## src/rtl/mac_pkg.sv

```systemverilog
// Shared definitions for the MAC accumulator and the fixed-point stages
// downstream of it: default widths and the accumulator state encoding.
package mac_pkg;

    localparam int DEF_DATA_W    = 16;  // operand / result width
    localparam int DEF_FRAC_BITS = 8;   // Q8.8 by default
    localparam int DEF_ACC_W     = 40;  // >= 2*DATA_W + LEN_W
    localparam int DEF_LEN_W     = 8;   // vector-length field width

    typedef enum logic [1:0] {
        IDLE,
        ACCUM,
        HOLD
    } mac_state_t;

endpackage

```

## src/rtl/mac_round_sat.sv

```systemverilog
// Combinational round-half-up and saturate from a wide signed sum down to a
// DATA_W signed result with FRAC_BITS fractional bits preserved.
// Ports:
//   sum_i  : ACC_W-bit signed sum (2*FRAC_BITS fractional bits)
//   data_o : DATA_W-bit rounded, clamped result
//   ovf_o  : 1 when the rounded value was clamped
module mac_round_sat
    import mac_pkg::*;
#(
    parameter int ACC_W     = DEF_ACC_W,
    parameter int DATA_W    = DEF_DATA_W,
    parameter int FRAC_BITS = DEF_FRAC_BITS
) (
    input  logic signed [ACC_W-1:0]  sum_i,
    output logic        [DATA_W-1:0] data_o,
    output logic                     ovf_o
);

    localparam logic signed [ACC_W:0] ONE   = {{ACC_W{1'b0}}, 1'b1};
    localparam logic signed [ACC_W:0] HALF  = ONE <<< (FRAC_BITS - 1);
    localparam logic signed [ACC_W:0] MAX_V = (ONE <<< (DATA_W - 1)) - ONE;
    localparam logic signed [ACC_W:0] MIN_V = -(ONE <<< (DATA_W - 1));

    logic signed [ACC_W:0] sum_ext;
    logic signed [ACC_W:0] biased;
    logic signed [ACC_W:0] shifted;

    // One guard bit so adding the half-LSB can never wrap.
    assign sum_ext = {sum_i[ACC_W-1], sum_i};
    assign biased  = sum_ext + HALF;
    // Arithmetic shift floors, so exact halves round toward +inf.
    assign shifted = biased >>> FRAC_BITS;

    always_comb begin
        data_o = shifted[DATA_W-1:0];
        ovf_o  = 1'b0;
        if (shifted > MAX_V) begin
            data_o = MAX_V[DATA_W-1:0];
            ovf_o  = 1'b1;
        end else if (shifted < MIN_V) begin
            data_o = MIN_V[DATA_W-1:0];
            ovf_o  = 1'b1;
        end
    end

endmodule

```

## src/rtl/mac_accumulator.sv

```systemverilog
// Dot-product accumulator: multiplies streamed signed Q-format operand pairs,
// accumulates cfg_len products, then rounds/saturates the sum to DATA_W bits
// and holds it behind a valid/ready handshake.
// Ports:
//   clk, rst_n         : clock, synchronous active-low reset
//   cfg_len            : products per vector, sampled on first beat (0 -> 1)
//   in_valid/in_ready  : operand-pair handshake (in_ready low while holding)
//   in_a, in_b         : signed operands
//   out_valid/out_ready: result handshake
//   out_data, out_ovf  : rounded result and clamp flag
module mac_accumulator
    import mac_pkg::*;
#(
    parameter int DATA_W    = DEF_DATA_W,
    parameter int FRAC_BITS = DEF_FRAC_BITS,
    parameter int ACC_W     = DEF_ACC_W,
    parameter int LEN_W     = DEF_LEN_W
) (
    input  logic              clk,
    input  logic              rst_n,
    input  logic [LEN_W-1:0]  cfg_len,
    input  logic              in_valid,
    output logic              in_ready,
    input  logic [DATA_W-1:0] in_a,
    input  logic [DATA_W-1:0] in_b,
    output logic              out_valid,
    input  logic              out_ready,
    output logic [DATA_W-1:0] out_data,
    output logic              out_ovf
);

    mac_state_t               state_q, state_d;
    logic signed [ACC_W-1:0]  acc_q, acc_d;
    logic [LEN_W-1:0]         cnt_q, cnt_d;
    logic [LEN_W-1:0]         len_q, len_d;
    logic [DATA_W-1:0]        out_data_q, out_data_d;
    logic                     out_ovf_q, out_ovf_d;

    logic signed [2*DATA_W-1:0] prod;
    logic signed [ACC_W-1:0]    prod_ext;
    logic signed [ACC_W-1:0]    acc_sum;
    logic [LEN_W-1:0]           len_eff;
    logic [LEN_W-1:0]           cnt_inc;
    logic                       beat;
    logic [DATA_W-1:0]          rs_data;
    logic                       rs_ovf;

    assign in_ready  = (state_q != HOLD);
    assign out_valid = (state_q == HOLD);
    assign out_data  = out_data_q;
    assign out_ovf   = out_ovf_q;

    assign beat     = in_valid && in_ready;
    assign prod     = $signed(in_a) * $signed(in_b);
    assign prod_ext = {{(ACC_W - 2*DATA_W){prod[2*DATA_W-1]}}, prod};
    assign len_eff  = (cfg_len == '0) ? LEN_W'(1) : cfg_len;
    assign cnt_inc  = cnt_q + LEN_W'(1);

    // Candidate next sum, computed outside the FSM process so the rounding
    // path does not loop back through the same always_comb block.
    assign acc_sum = (state_q == IDLE) ? prod_ext : (acc_q + prod_ext);

    mac_round_sat #(
        .ACC_W     (ACC_W),
        .DATA_W    (DATA_W),
        .FRAC_BITS (FRAC_BITS)
    ) u_round_sat (
        .sum_i  (acc_sum),
        .data_o (rs_data),
        .ovf_o  (rs_ovf)
    );

    always_comb begin
        state_d    = state_q;
        acc_d      = acc_q;
        cnt_d      = cnt_q;
        len_d      = len_q;
        out_data_d = out_data_q;
        out_ovf_d  = out_ovf_q;
        case (state_q)
            IDLE: begin
                if (beat) begin
                    acc_d = acc_sum;
                    cnt_d = LEN_W'(1);
                    len_d = len_eff;
                    if (len_eff == LEN_W'(1)) begin
                        state_d    = HOLD;
                        out_data_d = rs_data;
                        out_ovf_d  = rs_ovf;
                    end else begin
                        state_d = ACCUM;
                    end
                end
            end
            ACCUM: begin
                if (beat) begin
                    acc_d = acc_sum;
                    cnt_d = cnt_inc;
                    if (cnt_inc == len_q) begin
                        state_d    = HOLD;
                        out_data_d = rs_data;
                        out_ovf_d  = rs_ovf;
                    end
                end
            end
            HOLD: begin
                if (out_ready) begin
                    state_d = IDLE;
                end
            end
            default: state_d = IDLE;
        endcase
    end

    always_ff @(posedge clk) begin
        if (!rst_n) begin
            state_q    <= IDLE;
            acc_q      <= '0;
            cnt_q      <= '0;
            len_q      <= '0;
            out_data_q <= '0;
            out_ovf_q  <= 1'b0;
        end else begin
            state_q    <= state_d;
            acc_q      <= acc_d;
            cnt_q      <= cnt_d;
            len_q      <= len_d;
            out_data_q <= out_data_d;
            out_ovf_q  <= out_ovf_d;
        end
    end

endmodule

```

## config.mk

```make
export PLATFORM = ihp-sg13g2
export DESIGN_NAME = mac_accumulator
export DESIGN_NICKNAME = d
export VERILOG_FILES = /design/src/rtl/mac_pkg.sv /design/src/rtl/mac_round_sat.sv /design/src/rtl/mac_accumulator.sv
export SDC_FILE = /design/constraint.sdc
export NUM_CORES = 1
export LEC_CHECK = 0
export ABC_AREA = 0
export BUFFER_PORTS_ARGS = -buffer_cell sg13g2_buf_1
export CAP_MARGIN = 40
export CORE_MARGIN = 20
export CORE_UTILIZATION = 45
export CTS_BUF_LIST = sg13g2_buf_16
export CTS_CLUSTER_SIZE = 4
export DETAILED_ROUTE_END_ITERATION = 7
export GPL_TIMING_DRIVEN = 0
export MAX_ROUTING_LAYER = Metal4
export PLACE_DENSITY = 0.74
export SETUP_SLACK_MARGIN = 0.3
export SLEW_MARGIN = 20
export SYNTH_ARGS = -nofsm -noshare
export SYNTH_HDL_FRONTEND = slang
export SYNTH_SLANG_ARGS = --single-unit
```

## constraint.sdc

```tcl
create_clock -name clk -period 6.28 [get_ports clk]
set_input_delay 1.256 -clock clk [delete_from_list [all_inputs] [get_ports clk]]
set_output_delay 1.256 -clock clk [all_outputs]
set_load 0.02 [all_outputs]
```

## ihp-sg13g2_excerpts/config.mk

```make
# From ihp-sg13g2/config.mk (excerpt)
# A value set with ?= is a default, which the design's own settings replace.
export DONT_USE_CELLS += \
sg13g2_lgcp_1 \
sg13g2_sighold \
sg13g2_slgcp_1 \
sg13g2_dfrbp_2
export IO_PLACER_V ?= Metal2
export IO_PLACER_H ?= Metal3
export MIN_ROUTING_LAYER    ?= Metal2
export MAX_ROUTING_LAYER    ?= Metal5
```

## ihp-sg13g2_excerpts/tech.lef

```lef
# From ihp-sg13g2/lef/sg13g2_tech.lef (excerpt)
LAYER Metal1
  TYPE ROUTING ;
  DIRECTION HORIZONTAL ;
  PITCH 0.42 ;
  WIDTH 0.16 ;
END Metal1
LAYER Metal2
  TYPE ROUTING ;
  DIRECTION VERTICAL ;
  PITCH 0.48 ;
  WIDTH 0.20 ;
END Metal2
LAYER Metal3
  TYPE ROUTING ;
  DIRECTION HORIZONTAL ;
  PITCH 0.42 ;
  WIDTH 0.20 ;
END Metal3
LAYER Metal4
  TYPE ROUTING ;
  DIRECTION VERTICAL ;
  PITCH 0.48 ;
  WIDTH 0.20 ;
END Metal4
LAYER Metal5
  TYPE ROUTING ;
  DIRECTION HORIZONTAL ;
  PITCH 0.42 ;
  WIDTH 0.20 ;
END Metal5
# From ihp-sg13g2/lef/sg13g2_stdcell.lef (excerpt)
SITE CoreSite
  CLASS CORE ;
  SIZE 0.48 BY 3.78 ;
END CoreSite
```

## ihp-sg13g2_excerpts/setRC.tcl

```tcl
# From ihp-sg13g2/setRC.tcl (excerpt)
# kohm/um and pF/um, for estimates until the routed wires are extracted.
set_layer_rc -layer Metal2 -resistance 2.53519E-03 -capacitance 1.69121E-04
set_layer_rc -layer Metal3 -resistance 1.54329E-03 -capacitance 1.82832E-04
set_layer_rc -layer Metal4 -resistance 6.31424E-04 -capacitance 1.66454E-04
set_layer_rc -layer Metal5 -resistance 6.84051E-04 -capacitance 8.57431E-05
set_wire_rc -signal -resistance 2.07259E-03 -capacitance 1.73072E-04
set_wire_rc -clock -resistance 2.48603E-03 -capacitance 1.44812E-04
```

## ihp-sg13g2_excerpts/cells.lib

```liberty
/* Parts of the Liberty data used for synthesis and timing (excerpt, values as in the source).
   Cells: for some kinds of gate, the type with the most total area after synthesis (run 1). It also
   covers part of the worst setup path after synthesis (run 1). Some of that path's arcs have their
   delay table, in full. Of an arc's conditions, only those that set its delay on the path are kept.
   The other tables are samples, cut to their first index points. Everything else is left out. */
/* ihp-sg13g2/lib/sg13g2_stdcell_typ_1p20V_25C.lib */
library (sg13g2_stdcell_typ_1p20V_25C) {
  delay_model : table_lookup;
  capacitive_load_unit (1,pf);
  leakage_power_unit : "1pW";
  time_unit : "1ns";
  voltage_unit : "1V";
  nom_temperature : 25;
  nom_voltage : 1.2;
  operating_conditions (sg13g2_stdcell_typ_1p20V_25C) {
    process : 1;
    temperature : 25;
    voltage : 1.2;
  }
  power_lut_template (POWER_7x7ds1) {
    variable_1 : input_transition_time;
    variable_2 : total_output_net_capacitance;
  }
  lu_table_template (TIMING_DELAY_7x7ds1) {
    variable_1 : input_net_transition;
    variable_2 : total_output_net_capacitance;
  }
  cell (sg13g2_buf_4) {
    area : 14.5152;
    pin (X) {
      direction : "output";
      function : "A";
      max_capacitance : 1.2;
      timing () {
        related_pin : "A";
        timing_sense : positive_unate;
        timing_type : combinational;
        cell_fall (TIMING_DELAY_7x7ds1) {
          index_1 ("0.0186, 0.0966, 0.174, 0.3294, 0.6408, 1.263, 2.5074");
          index_2 ("0.001, 0.0936, 0.156, 0.2592, 0.432, 0.72, 1.2");
          values ( \
            "0.0624446, 0.126646, 0.162059, 0.219971, 0.3164, 0.47678, 0.744084", \
            "0.0998451, 0.165055, 0.200625, 0.258456, 0.354944, 0.515315, 0.782426", \
            "0.124525, 0.191821, 0.227359, 0.285247, 0.381483, 0.541902, 0.809068", \
            "0.159644, 0.231784, 0.267445, 0.325087, 0.421314, 0.581694, 0.848629", \
            "0.206049, 0.287523, 0.324136, 0.381138, 0.476863, 0.636349, 0.903047", \
            "0.260422, 0.356317, 0.393672, 0.451581, 0.546171, 0.704788, 0.970741", \
            "0.316414, 0.433542, 0.476436, 0.536923, 0.632485, 0.792146, 1.05667" \
          );
        }
      }
    }
    pin (A) {
      direction : "input";
      capacitance : 0.00370215;
    }
  }
  cell (sg13g2_dfrbpq_1) {
    area : 48.9888;
    cell_leakage_power : 510.516;
    pin (Q) {
      direction : "output";
      function : "IQ";
      max_capacitance : 0.3;
    }
    pin (CLK) {
      direction : "input";
      capacitance : 0.00276968;
    }
    pin (D) {
      direction : "input";
      capacitance : 0.00141962;
    }
    pin (RESET_B) {
      direction : "input";
      capacitance : 0.00508666;
    }
    ff (IQ,IQN) {
      clear : "RESET_B'";
      clocked_on : "CLK";
      next_state : "D";
    }
  }
  cell (sg13g2_nand2_1) {
    area : 7.2576;
    cell_leakage_power : 81.2456;
    pin (Y) {
      direction : "output";
      function : "!(A*B)";
      max_capacitance : 0.3;
      internal_power () {
        related_pin : "B";
        rise_power (POWER_7x7ds1) {
          index_1 ("0.0186, 0.0966, 0.174");
          index_2 ("0.001, 0.0234");
          values ( \
            "0.00191815, 0.00206323", \
            "0.00176814, 0.00192937", \
            "0.00188254, 0.00186873" \
          );
        }
      }
    }
    pin (A) {
      direction : "input";
      capacitance : 0.00288593;
    }
    pin (B) {
      direction : "input";
      capacitance : 0.00297812;
    }
  }
  cell (sg13g2_o21ai_1) {
    area : 9.072;
    cell_leakage_power : 126.64;
    pin (Y) {
      direction : "output";
      function : "!((A1+A2)*B1)";
      max_capacitance : 0.3;
    }
    pin (A1) {
      direction : "input";
      capacitance : 0.00337155;
    }
    pin (A2) {
      direction : "input";
      capacitance : 0.0033406;
    }
    pin (B1) {
      direction : "input";
      capacitance : 0.00320963;
    }
  }
  cell (sg13g2_xnor2_1) {
    area : 14.5152;
    cell_leakage_power : 194.767;
    pin (Y) {
      direction : "output";
      function : "!(A^B)";
      max_capacitance : 0.3;
      internal_power () {
        related_pin : "B";
        rise_power (POWER_7x7ds1) {
          index_1 ("0.0186, 0.0966, 0.174");
          index_2 ("0.001, 0.0234");
          values ( \
            "0.00795466, 0.0079216", \
            "0.00761747, 0.00777512", \
            "0.00762305, 0.00778906" \
          );
        }
      }
    }
    pin (A) {
      direction : "input";
      capacitance : 0.00562179;
    }
    pin (B) {
      direction : "input";
      capacitance : 0.00508831;
    }
  }
  cell (sg13g2_xor2_1) {
    area : 14.5152;
    pin (X) {
      direction : "output";
      function : "(A^B)";
      max_capacitance : 0.3;
      timing () {
        related_pin : "B";
        timing_sense : positive_unate;
        timing_type : combinational;
        when : "!A";
        cell_fall (TIMING_DELAY_7x7ds1) {
          index_1 ("0.0186, 0.0966, 0.174, 0.3294, 0.6408, 1.263, 2.5074");
          index_2 ("0.001, 0.0234, 0.039, 0.0648, 0.108, 0.18, 0.3");
          values ( \
            "0.0809645, 0.141876, 0.177067, 0.234528, 0.330408, 0.490294, 0.756544", \
            "0.112178, 0.174534, 0.210026, 0.267472, 0.363279, 0.522967, 0.78912", \
            "0.133433, 0.197358, 0.233275, 0.290774, 0.386687, 0.546587, 0.812502", \
            "0.163567, 0.230612, 0.266597, 0.324382, 0.420676, 0.5805, 0.846538", \
            "0.203263, 0.277128, 0.313833, 0.37142, 0.467291, 0.6271, 0.893498", \
            "0.253888, 0.337879, 0.376417, 0.43392, 0.530161, 0.689753, 0.955462", \
            "0.313236, 0.417072, 0.460775, 0.52154, 0.618794, 0.779204, 1.04564" \
          );
        }
      }
    }
    pin (A) {
      direction : "input";
      capacitance : 0.00574527;
    }
    pin (B) {
      direction : "input";
      capacitance : 0.00513561;
    }
  }
}
```

Cells and area after synthesis (run 1), for the excerpt's cell types
{"cell": "xnor2_1", "n": 424, "area_um2": 6154.4}
{"cell": "nand2_1", "n": 534, "area_um2": 3875.6}
{"cell": "dfrbpq_1", "n": 75, "area_um2": 3674.2}
{"cell": "o21ai_1", "n": 374, "area_um2": 3392.9}
{"cell": "xor2_1", "n": 145, "area_um2": 2104.7}
{"cell": "buf_4", "n": 56, "area_um2": 812.9}
{"cell": "other types (34)", "n": 2372, "area_um2": 23737.0}
{"cell": "total", "n": 3980, "area_um2": 43751.7}

Slew, load and delay along the worst setup path after synthesis (run 1)
No wires, ideal clock.
{"block": "synth_path_start", "path_type": "input port to flip-flop", "input_arrival_ns": 1.2560}
{"cell": "buf_8", "arc": "A->X", "edges": "rise->rise", "in_slew_ns": 0.0000, "fanout": 8, "load_pF": 0.0351, "arc_delay_ns": 0.0602}
{"cell": "buf_8", "arc": "A->X", "edges": "rise->rise", "in_slew_ns": 0.0300, "fanout": 10, "load_pF": 0.0316, "arc_delay_ns": 0.0734}
{"cell": "nand2_1", "arc": "A->Y", "edges": "rise->fall", "in_slew_ns": 0.0296, "fanout": 4, "load_pF": 0.0211, "arc_delay_ns": 0.1199}
{"cell": "xnor2_1", "arc": "B->Y", "edges": "fall->fall", "in_slew_ns": 0.1282, "fanout": 1, "load_pF": 0.0050, "arc_delay_ns": 0.1295}
{"cell": "xor2_1", "arc": "B->X", "edges": "fall->fall", "in_slew_ns": 0.0539, "fanout": 4, "load_pF": 0.0108, "arc_delay_ns": 0.1221}
{"cell": "or4_1", "arc": "B->X", "edges": "fall->fall", "in_slew_ns": 0.0972, "fanout": 1, "load_pF": 0.0022, "arc_delay_ns": 0.2128}
{"cell": "buf_1", "arc": "A->X", "edges": "fall->fall", "in_slew_ns": 0.0397, "fanout": 4, "load_pF": 0.0115, "arc_delay_ns": 0.0876}
{"cell": "and3_1", "arc": "A->X", "edges": "fall->fall", "in_slew_ns": 0.0454, "fanout": 2, "load_pF": 0.0058, "arc_delay_ns": 0.0845}
{"cell": "or3_1", "arc": "B->X", "edges": "fall->fall", "in_slew_ns": 0.0314, "fanout": 1, "load_pF": 0.0022, "arc_delay_ns": 0.1368}
{"cell": "buf_1", "arc": "A->X", "edges": "fall->fall", "in_slew_ns": 0.0323, "fanout": 3, "load_pF": 0.0081, "arc_delay_ns": 0.0760}
{"cell": "and2_1", "arc": "B->X", "edges": "fall->fall", "in_slew_ns": 0.0354, "fanout": 1, "load_pF": 0.0026, "arc_delay_ns": 0.0732}
{"cell": "a21o_1", "arc": "B1->X", "edges": "fall->fall", "in_slew_ns": 0.0211, "fanout": 2, "load_pF": 0.0055, "arc_delay_ns": 0.1041}
{"cell": "[23 not listed]"}
{"cell": "buf_8", "arc": "A->X", "edges": "rise->rise", "in_slew_ns": 0.0439, "fanout": 10, "load_pF": 0.0340, "arc_delay_ns": 0.0811}
{"cell": "mux2_1", "arc": "S->X", "edges": "rise->fall", "in_slew_ns": 0.0314, "fanout": 1, "load_pF": 0.0030, "arc_delay_ns": 0.1498}
{"cell": "a221oi_1", "arc": "B2->Y", "edges": "fall->rise", "in_slew_ns": 0.0364, "fanout": 1, "load_pF": 0.0027, "arc_delay_ns": 0.1291}
{"cell": "a21o_1", "arc": "B1->X", "edges": "rise->rise", "in_slew_ns": 0.1043, "fanout": 2, "load_pF": 0.0062, "arc_delay_ns": 0.1048}
{"cell": "nand2_1", "arc": "B->Y", "edges": "rise->fall", "in_slew_ns": 0.0423, "fanout": 2, "load_pF": 0.0053, "arc_delay_ns": 0.0612}
{"cell": "or4_1", "arc": "B->X", "edges": "fall->fall", "in_slew_ns": 0.0490, "fanout": 1, "load_pF": 0.0036, "arc_delay_ns": 0.2015}
{"cell": "buf_4", "arc": "A->X", "edges": "fall->fall", "in_slew_ns": 0.0440, "fanout": 3, "load_pF": 0.0091, "arc_delay_ns": 0.0803}
{"cell": "o21ai_1", "arc": "A1->Y", "edges": "fall->rise", "in_slew_ns": 0.0232, "fanout": 1, "load_pF": 0.0087, "arc_delay_ns": 0.1226}
{"cell": "buf_8", "arc": "A->X", "edges": "rise->rise", "in_slew_ns": 0.1289, "fanout": 6, "load_pF": 0.0330, "arc_delay_ns": 0.1168}
{"cell": "buf_16", "arc": "A->X", "edges": "rise->rise", "in_slew_ns": 0.0347, "fanout": 10, "load_pF": 0.0312, "arc_delay_ns": 0.0697}
{"cell": "nand3_1", "arc": "B->Y", "edges": "rise->fall", "in_slew_ns": 0.0225, "fanout": 1, "load_pF": 0.0029, "arc_delay_ns": 0.0662}
{"cell": "nand3_1", "arc": "B->Y", "edges": "fall->rise", "in_slew_ns": 0.0542, "fanout": 1, "load_pF": 0.0014, "arc_delay_ns": 0.0434}
{"block": "synth_capture", "arrival_time_ns": 6.3453, "required_time_ns": 6.1608, "path_slack_ns": -0.1845}

==> flow_summary_export.csv, run 1 <==
group,metric,value,unit
floorplanning,floorplan.tapcells,0,
routing,ant_nets,0,
global_routing,grt_util_all_layers,0.1667,
cts,cts-root-to-sink-buffers,2,
placed_design,detailed_place_hpwl,93810,µm
global_routing,grt_max_degree,17,
logic_synthesis,ys_seq_elements,75,
logic_synthesis,synth_cells,3980,
worst_setup_path,timing.reg2reg.setup_slack,180,ps
logic_synthesis,synth_seq_area_share,0.08398,
timing,max_clock_freq,134.4,MHz
routing,routedWlPerCell,26.14,µm
timing,worst_slew_pin_slew,403.0,ps
timing,post-route-min-period,7442,ps
timing,worst_clock_skew,14.46,ps
worst_setup_path,criticalPathCategory,"input pin to register",
logic_synthesis,yosys_warnings,1,
floorplanning,die_x,351.8,µm
logic_synthesis,synth_cell_type_count,40,
run_status,run_status,"complete, but fails checks",
layout,layout.cells.non_filler,4870,
layout,num_antenna_cells,0,
worst_setup_path,critical-path-top-delay-family,"buffers and inverters",
worst_setup_path,cp_slowest_cell,"sg13g2_a221oi_1",
logic_synthesis,synth_ff_type,"sg13g2_dfrbpq_1",
cts,worstSkewPairLatency,230,ps
floorplanning,floorplan.initialDensity,0.4587,
timing,max_transition_viols_final,0,
timing,max_slew_margin,0.8393,
timing,timing_hold_violations_final,0,
global_routing,grt_pass1_wl,181000,µm
layout,n_fill_cell,5458,
placed_design,gpl.final_weighted_congestion,0.6296,
floorplanning,placeableCoreArea,0.09538,mm²
cts,htreeDepth,4,
run_status,failing_checks,"fanout limit, setup timing",
cts,number_of_sinks_on_the_clock_net,75,
cts,cts-root-buf,"sg13g2_buf_16",
worst_setup_path,cp-start-kind,"input pin",
logic_synthesis,synth.largest_area_cell,"sg13g2_xnor2_1",
worst_setup_path,crit_path_end_kind,"register",
placed_design,place.detailed.instances,4258,
timing,max_fanout_violation_count,1,
worst_setup_path,timing.rr.start,"acc_q[0]",
global_routing,grt_pass1_vias,27901,
worst_setup_path,cp.required,6360,ps
timing,setup_slack,-1162,ps
logic_synthesis,synth_top_area_frac,0.1407,
worst_setup_path,worst_ep_arrival_time,7520,ps
worst_setup_path,r2r_cells,55,
floorplanning,placementRows,81,
routing,drtPass1Iterations,5,
routing,vias,31442,
layout,layout_common_cells,"sg13g2_buf_1, sg13g2_nand2_1, sg13g2_xnor2_1",
cts,clkSlewWorstSetupHoldPaths,30,ps
layout,syn_to_final_growth,24.58,%
layout,most_frequent_standard_cell_in_the_layout_excluding_fill_and_tap_cells,"sg13g2_buf_1",
worst_setup_path,worst-path-buf-inv,25,
logic_synthesis,synth_top_cells_by_area,"sg13g2_xnor2_1, sg13g2_nand2_1, sg13g2_dfrbpq_1",
logic_synthesis,syn-mean-instance-area,10.99,µm²
logic_synthesis,synth.cell_area,0.04376,mm²
worst_setup_path,timing.critical_path.slowest_cell_delay,240,ps
worst_setup_path,worst_r2r_endpoint,"out_data[9]",
floorplanning,ios,63,
timing,unrepaired_setup_endpoints_after_global_routing,"yes",
cts,tritoncts_clock_tree,"done",
hold_path,worstHoldPathType,"register to register",
hold_path,whs_endpoint,"acc_q[27]",
routing,dr.first_iter.drc_count,2608,
global_routing,antenna_violations_before_repair,0,
global_routing,overflow,0,
worst_setup_path,crit_path_frequent_cell,"sg13g2_buf_16",
worst_setup_path,critical_path_peak_fanout,8,
hold_path,hold_path.startpoint,"acc_q[27]",
layout,fin_nets,4911,
job,cap_viol_max_count,0,
routing,drc_errors,0,
cts,cts_hold_repair.buffers,0,
hold_path,hold-path-cell-count,2,
timing,period_share,1.185,
timing,final_setup_vio_count,28,
routing,ratio_of_routed_vias_to_standard_cells,6.456,
floorplanning,die_area,0.1238,mm²
floorplanning,fp.dieH,351.8,µm
placed_design,port_buffers,33,
layout,drive_gt1_frac,0.1425,
routing,final_wl,127300,µm
cts,cts_inserted_buffers,17,
==> final cells by class <==
cell class	count	area, µm²	area share
Timing Repair Buffer	794	7958	0.1460
Tie cell	75	544.3	0.009986
Buffer	525	6546	0.1201
Multi-Input combinational cell	3264	34350	0.6302
Clock inverter	5	27.22	0.0004993
Clock buffer	17	771.1	0.01415
Sequential cell	75	3674	0.06740
Inverter	115	638.7	0.01172
==> cell families after synthesis <==
kind of cell / share of synthesized area
and+or+nand+nor: 0.3318
DFF: 0.08398
other: 0.0001659
AOI/OAI and AO/OA: 0.2325
muxes: 0.01576
xor gates and xnor gates: 0.1888
buffers and inverters: 0.1470
==> timing repair <==
action	CTS	global route
cloned	0	0
gates resized for setup	389	183
pin swaps	300	246
setup buffers	347	243
endpoints found under the setup margin	42	40
==> synthesized netlist by cell type (all sizes together), types with 86 or more instances <==
cell	number
xnor2	424
a21o	119
nor2	292
xor2	145
and2	104
o21ai	374
nand3	155
inv	115
buf	525
nor3	86
a21oi	314
nand4	97
a22oi	116
nand2	542
nand2b	86
==> registers in the layout, summed over array words and instances (netlist names) <==
| register | count |
|---|---|
| acc_q | 40 |
| out_data | 16 |
| cnt_q | 8 |
| len_q | 8 |
| state_q | 2 |
| out_ovf | 1 |
==> worst register-to-register path, delay by kind of cell (launching register included) <==
kind	cells	stage delay [ps]
AOI/OAI and AO/OA	11	1400
xor gates and xnor gates	2	280
buffers and inverters	23	2050
DFF	1	160
and+or+nand+nor	19	2040
==> routing by layer <==
metal	wire length, µm	part of all wire	vias to the layer above	track usage
Metal1	-	-	15155	-
Metal2	58240	0.46	14248	0.2868
Metal3	51540	0.40	2039	0.1845
Metal4	17530	0.14	0	0.02433
Metal5	0	0	-	-
==> worst max path at each step <==
stage	from	to	slack (ps)	cells past startpoint
2_1_floorplan	in_a[2]	out_data[10]	-130	45
3_3_place_gp	in_b[4]	out_data[5]	-1170	42
3_5_place_dp	in_a[8]	out_data[5]	-2440	52
4_1_cts	in_b[2]	out_data[13]	-690	53
5_1_grt	in_a[0]	out_data[9]	-1480	64
6_report	in_a[0]	out_data[9]	-1160	54
==> through the flow <==
step | setup WS [ps] | instance area, µm² | hold slack (ps) | utilization | TNS [ps]
3_5_place_dp | -2445 | 45830 | 295.1 | 0.4805 | -60350
5_1_grt | -1483 | 54510 | 328.9 | 0.5715 | -32520
6_report | -1162 | 54510 | 304.1 | 0.5715 | -23040
3_3_place_gp | -1172 | 44590 | 289.1 | 0.4675 | -21630
4_1_cts | -693.8 | 51240 | 306.5 | 0.5372 | -11050
2_1_floorplan | -129.2 | 44350 | 277.7 | - | -1688
Power of run 1 is not shown: default switching activity piles up to over one toggle a cycle in this logic, so the estimate is an artifact.
==> inputs of run 2 (changes only) <==
CELL_PAD_IN_SITES_DETAIL_PLACEMENT = 1   (was not set)
CELL_PAD_IN_SITES_GLOBAL_PLACEMENT = 1   (was not set)
PLACE_DENSITY = 0.91   (was 0.74)
==> flow_summary_export.csv, run 2 (synthesis gave the netlist of run 1 again) <==
group,metric,value,unit
run_status,run_status,"complete, but fails checks",
run_status,failing_checks,"fanout limit, setup timing",
timing,worst_clock_skew,12.28,ps
worst_setup_path,cp.required,6340,ps
routing,routedWlPerCell,43.77,µm
hold_path,worstHoldPathType,"register to register",
worst_setup_path,cp-start-kind,"input pin",
global_routing,grt_util_all_layers,0.2429,
routing,dr.first_iter.drc_count,5399,
routing,drc_errors,0,
layout,drive_gt1_frac,0.1419,
worst_setup_path,crit_path_frequent_cell,"sg13g2_buf_8",
layout,top_register,"acc_q",
routing,metal3WireLength,72870,µm
cts,cts-root-to-sink-buffers,2,
floorplanning,floorplan.tapcells,0,
timing,max_slew_margin,0.7250,
routing,vias,39367,
floorplanning,die_x,351.8,µm
timing,worst_slew_pin_slew,689.5,ps
timing,unrepaired_setup_endpoints_after_global_routing,"yes",
timing,setup_slack,-2341,ps
worst_setup_path,worst_ep_arrival_time,8680,ps
cts,clkSlewWorstSetupHoldPaths,30,ps
layout,most_frequent_standard_cell_in_the_layout_excluding_fill_and_tap_cells,"sg13g2_buf_1",
global_routing,antenna_violations_before_repair,0,
floorplanning,ios,63,
global_routing,overflow,0,
layout,n_fill_cell,7454,
worst_setup_path,timing.critical_path.slowest_cell_delay,340,ps
timing,max_fanout_violation_count,1,
timing,max_clock_freq,116.0,MHz
routing,ratio_of_routed_vias_to_standard_cells,8.205,
timing,setup-tns-final,-65350,ps
timing,final_setup_vio_count,41,
cts,cts-root-buf,"sg13g2_buf_16",
layout,syn_to_final_growth,23.04,%
floorplanning,floorplan.initialDensity,0.4587,
cts,cts_inserted_buffers,17,
worst_setup_path,critPathLaunch,"in_b[4]",
layout,number_of_flip_flops_under_the_largest_register_name,40,
routing,drtPass1Iterations,8,
layout,utilization,0.5644,
global_routing,grt_pass1_wl,254800,µm
cts,htreeDepth,4,
cts,cts_hold_repair.buffers,0,
timing,max_transition_viols_final,0,
placed_design,place_area,0.04583,mm²
floorplanning,placeableCoreArea,0.09538,mm²
floorplanning,die_area,0.1238,mm²
placed_design,gpl.final_weighted_congestion,0.6288,
floorplanning,fp.dieH,351.8,µm
global_routing,grt_pass1_vias,32794,
worst_setup_path,worst-path-buf-inv,20,
layout,num_antenna_cells,0,
placed_design,detailed_place_hpwl,105200,µm
routing,highest_metal_used,"Metal4",
layout,fin_nets,4839,
cts,worstSkewPairLatency,220,ps
worst_setup_path,criticalPathCategory,"input pin to register",
worst_setup_path,critical_path_peak_fanout,8,
timing,post-route-min-period,8621,ps
job,cap_viol_max_count,0,
worst_setup_path,crit_path_end_kind,"register",
placed_design,port_buffers,33,
hold_path,hold_path.startpoint,"acc_q[27]",
timing,period_share,1.373,
cts,tritoncts_clock_tree,"done",
timing,hold-worst-slack,315.9,ps
worst_setup_path,critical-path-top-delay-family,"XOR/XNOR gates",
routing,metal4_wirelength,52150,µm
layout,finish.instance_area,0.05384,mm²
layout,layout_common_cells,"sg13g2_buf_1, sg13g2_nand2_1, sg13g2_xnor2_1",
routing,ant_nets,0,
worst_setup_path,cp_slowest_cell,"sg13g2_xnor2_1",
cts,number_of_sinks_on_the_clock_net,75,
routing,wl_metal2,84990,µm
timing,timing_hold_violations_final,0,
worst_setup_path,timing.rr.start,"acc_q[0]",
floorplanning,placementRows,81,
routing,final_wl,210000,µm
global_routing,grt_max_degree,17,
run 2: tightest hold or removal path: stages, from the launching register on:
cell and delay (ps):
sg13g2_dfrbpq_1 180, sg13g2_nand2_1 50, sg13g2_a21oi_2 50
run 2: cell type report:
class                   count  area, µm²  area share
plain buffers             525       6416      0.1192
multi-input cells        3264      34310      0.6373
clock buffers              17      771.1     0.01432
repair buffers            722       7457      0.1385
clock inverters             5      27.22   0.0005055
flip-flops and latches     75       3674     0.06825
tie cells                  75      544.3     0.01011
inverters                 115      638.7     0.01186
run 2: final timing paths:
| kind | to | slack [ps] | cells after the start |
|---|---|---|---|
| max | out_ovf | -2340 | 50 |
| min | acc_q[27] | 320 | 2 |
| max reg2reg | out_ovf | -510 | 48 |
| min reg2reg | acc_q[27] | 320 | 2 |
run 2: stage by stage:
stage                     instances  setup WS [ps]
final                          4798          -2341
after floorplan                4054         -129.2
after detailed placement       4258          -2638
after global placement         4087          -1228
after global routing           4798          -2421
after CTS                      4613         -865.1
run 2: repair_timing:
action	in CTS	in global routing
hold endpoints to repair	0	0
cloned	0	0
setup endpoints to repair	43	43
setup buffers	333	185
pin swaps	243	193
gates resized for setup	379	133
run 2: per-layer routing:
| metal | up-vias | global-route usage |
|---|---|---|
| Metal2 | 18609 | 0.4426 |
| Metal3 | 5745 | 0.2269 |
| Metal4 | 0 | 0.06324 |
| Metal5 | - | - |
| Metal1 | 15013 | - |
Power of run 2 is left out for the same reason.
==> inputs of run 3 (changes only) <==
GPL_TIMING_DRIVEN = 1   (was 0)
PLACE_DENSITY = 0.88   (was 0.91)
clock period = 9.2 ns   (was 6.28 ns; I/O delays follow)
==> flow_summary_export.csv, run 3 (synthesis gave the netlist of run 1 again) <==
group,metric,value,unit
worst_setup_path,cp.required,9290,ps
global_routing,grt_max_degree,17,
worst_setup_path,worst_ep_arrival_time,8450,ps
layout,number_of_flip_flops_under_the_largest_register_name,40,
global_routing,overflow,0,
timing,timing_hold_violations_final,0,
cts,number_of_sinks_on_the_clock_net,75,
placed_design,detailed_place_hpwl,82530,µm
layout,n_fill_cell,7690,
timing,max_clock_freq,119.7,MHz
worst_setup_path,timing.rr.start,"acc_q[0]",
cts,cts-root-buf,"sg13g2_buf_16",
cts,cts-root-to-sink-buffers,2,
routing,vias,25677,
layout,syn_to_final_growth,-5.005,%
cts,cts_hold_repair.buffers,0,
cts,clkSlewWorstSetupHoldPaths,20,ps
layout,drive_gt1_frac,0.01813,
routing,wl_metal2,53770,µm
cts,tritoncts_clock_tree,"done",
routing,routedWlPerCell,25.42,µm
timing,max_fanout_violation_count,1,
worst_setup_path,criticalPathCategory,"input pin to register",
worst_setup_path,timing.critical_path.slowest_cell_delay,360,ps
routing,final_wl,98120,µm
cts,cts_inserted_buffers,17,
layout,seq_area,0.003674,mm²
floorplanning,die_area,0.1238,mm²
worst_setup_path,crit_path_end_kind,"register",
timing,period_share,0.9084,
routing,dr.first_iter.drc_count,1490,
cts,worstSkewPairLatency,220,ps
floorplanning,fp.dieH,351.8,µm
floorplanning,ios,63,
layout,multi_input_comb_area,0.03364,mm²
layout,num_antenna_cells,0,
timing,setup-tns-final,0,ps
floorplanning,die_x,351.8,µm
hold_path,hold_path.startpoint,"len_q[2]",
global_routing,antenna_violations_before_repair,0,
routing,drc_errors,0,
layout,layout_common_cells,"sg13g2_nand2_1, sg13g2_xnor2_1, sg13g2_o21ai_1",
routing,ant_nets,0,
floorplanning,placeableCoreArea,0.09538,mm²
worst_setup_path,critical_path_peak_fanout,8,
hold_path,worstHoldPathType,"register to register",
routing,ratio_of_routed_vias_to_standard_cells,6.652,
job,cap_viol_max_count,0,
worst_setup_path,cp-start-kind,"input pin",
run_status,failing_checks,"fanout limit",
cts,htreeDepth,4,
timing,unrepaired_setup_endpoints_after_global_routing,"no",
routing,drtPass1Iterations,6,
floorplanning,placementRows,81,
floorplanning,floorplan.initialDensity,0.4587,
layout,most_frequent_standard_cell_in_the_layout_excluding_fill_and_tap_cells,"sg13g2_nand2_1",
cts,post_cts.resized_instances,0,
placed_design,gpl.final_weighted_congestion,0.5991,
routing,metal3WireLength,40400,µm
routing,metal4_wirelength,3950,µm
global_routing,grt_pass1_wl,159700,µm
timing,final_setup_vio_count,0,
timing,post-route-min-period,8357,ps
layout,fin_nets,3901,
global_routing,grt_pass1_vias,25690,
layout,top_register,"acc_q",
timing,worst_slew_pin_slew,599.1,ps
run_status,run_status,"complete, but fails checks",
placed_design,port_buffers,62,
global_routing,grt_util_all_layers,0.1401,
timing,max_slew_margin,0.7610,
timing,worst_clock_skew,19.71,ps
floorplanning,floorplan.tapcells,0,
worst_setup_path,critPathLaunch,"in_a[2]",
worst_setup_path,cp_slowest_cell,"sg13g2_a221oi_1",
timing,max_transition_viols_final,0,
-- run 3: cell types whose count changed in the layout (fill, tap and decap cells not counted), moves of 48 or more --
| cell | before | now |
|---|---|---|
| sg13g2_buf_2 | 259 | 7 |
| sg13g2_buf_8 | 101 | 1 |
| sg13g2_buf_4 | 68 | 1 |
| sg13g2_buf_16 | 75 | 17 |
| sg13g2_buf_1 | 761 | 300 |
| sg13g2_a21oi_1 | 250 | 298 |
| sg13g2_a21oi_2 | 64 | 16 |
-- run 3: through the flow --
stage	utilization	std cells	hold WS [ps]	instance area (µm²)	setup slack, ps
final	0.4358	3860	309.9	41570	843.0
after CTS	0.4343	3844	310.9	41430	576.4
after detailed placement	0.4260	3822	304.1	40630	346.8
after floorplan	-	4054	277.7	44290	2151
after global placement	0.4260	3822	293.3	40630	675.2
after global routing	0.4358	3860	332.0	41570	274.7
-- run 3: cell type report --
| type | instances | share of cell area |
|---|---|---|
| Clock buffer | 17 | 0.01855 |
| Clock inverter | 5 | 0.0006548 |
| Inverter | 115 | 0.01510 |
| Multi-Input combinational cell | 3264 | 0.8094 |
| Sequential cell | 75 | 0.08839 |
| Tie cell | 75 | 0.01310 |
| Timing Repair Buffer | 309 | 0.05483 |
-- run 3: repair_timing --
action | CTS | global route
endpoints found under the hold margin | 0 | 0
setup buffers | 0 | 16
endpoints found under the setup margin | 0 | 15
-- run 3: worst paths after layout --
kind / to / slack [ps] / cells past startpoint
hold / removal: len_q[2] / 310 / 2
setup reg to reg: out_data[1] / 3200 / 35
hold reg to reg: len_q[2] / 310 / 2
setup / recovery: out_data[1] / 840 / 38
-- run 3: layer usage --
metal | up-vias | share of wire | global-route usage
Metal1 | 13126 | - | -
Metal5 | - | 0 | -
Metal4 | 0 | 0.040 | 0.001367
Metal2 | 11892 | 0.55 | 0.2652
Metal3 | 659 | 0.41 | 0.1510
-- run 3: worst max-delay path, delay by kind of cell --
family	cells	cell delay, ps
XOR/XNOR	4	780
buffers and inverters	6	1080
AO/OA/AOI/OAI	15	2570
AND/OR/NAND/NOR	13	2180
Power of run 3 is left out for the same reason.
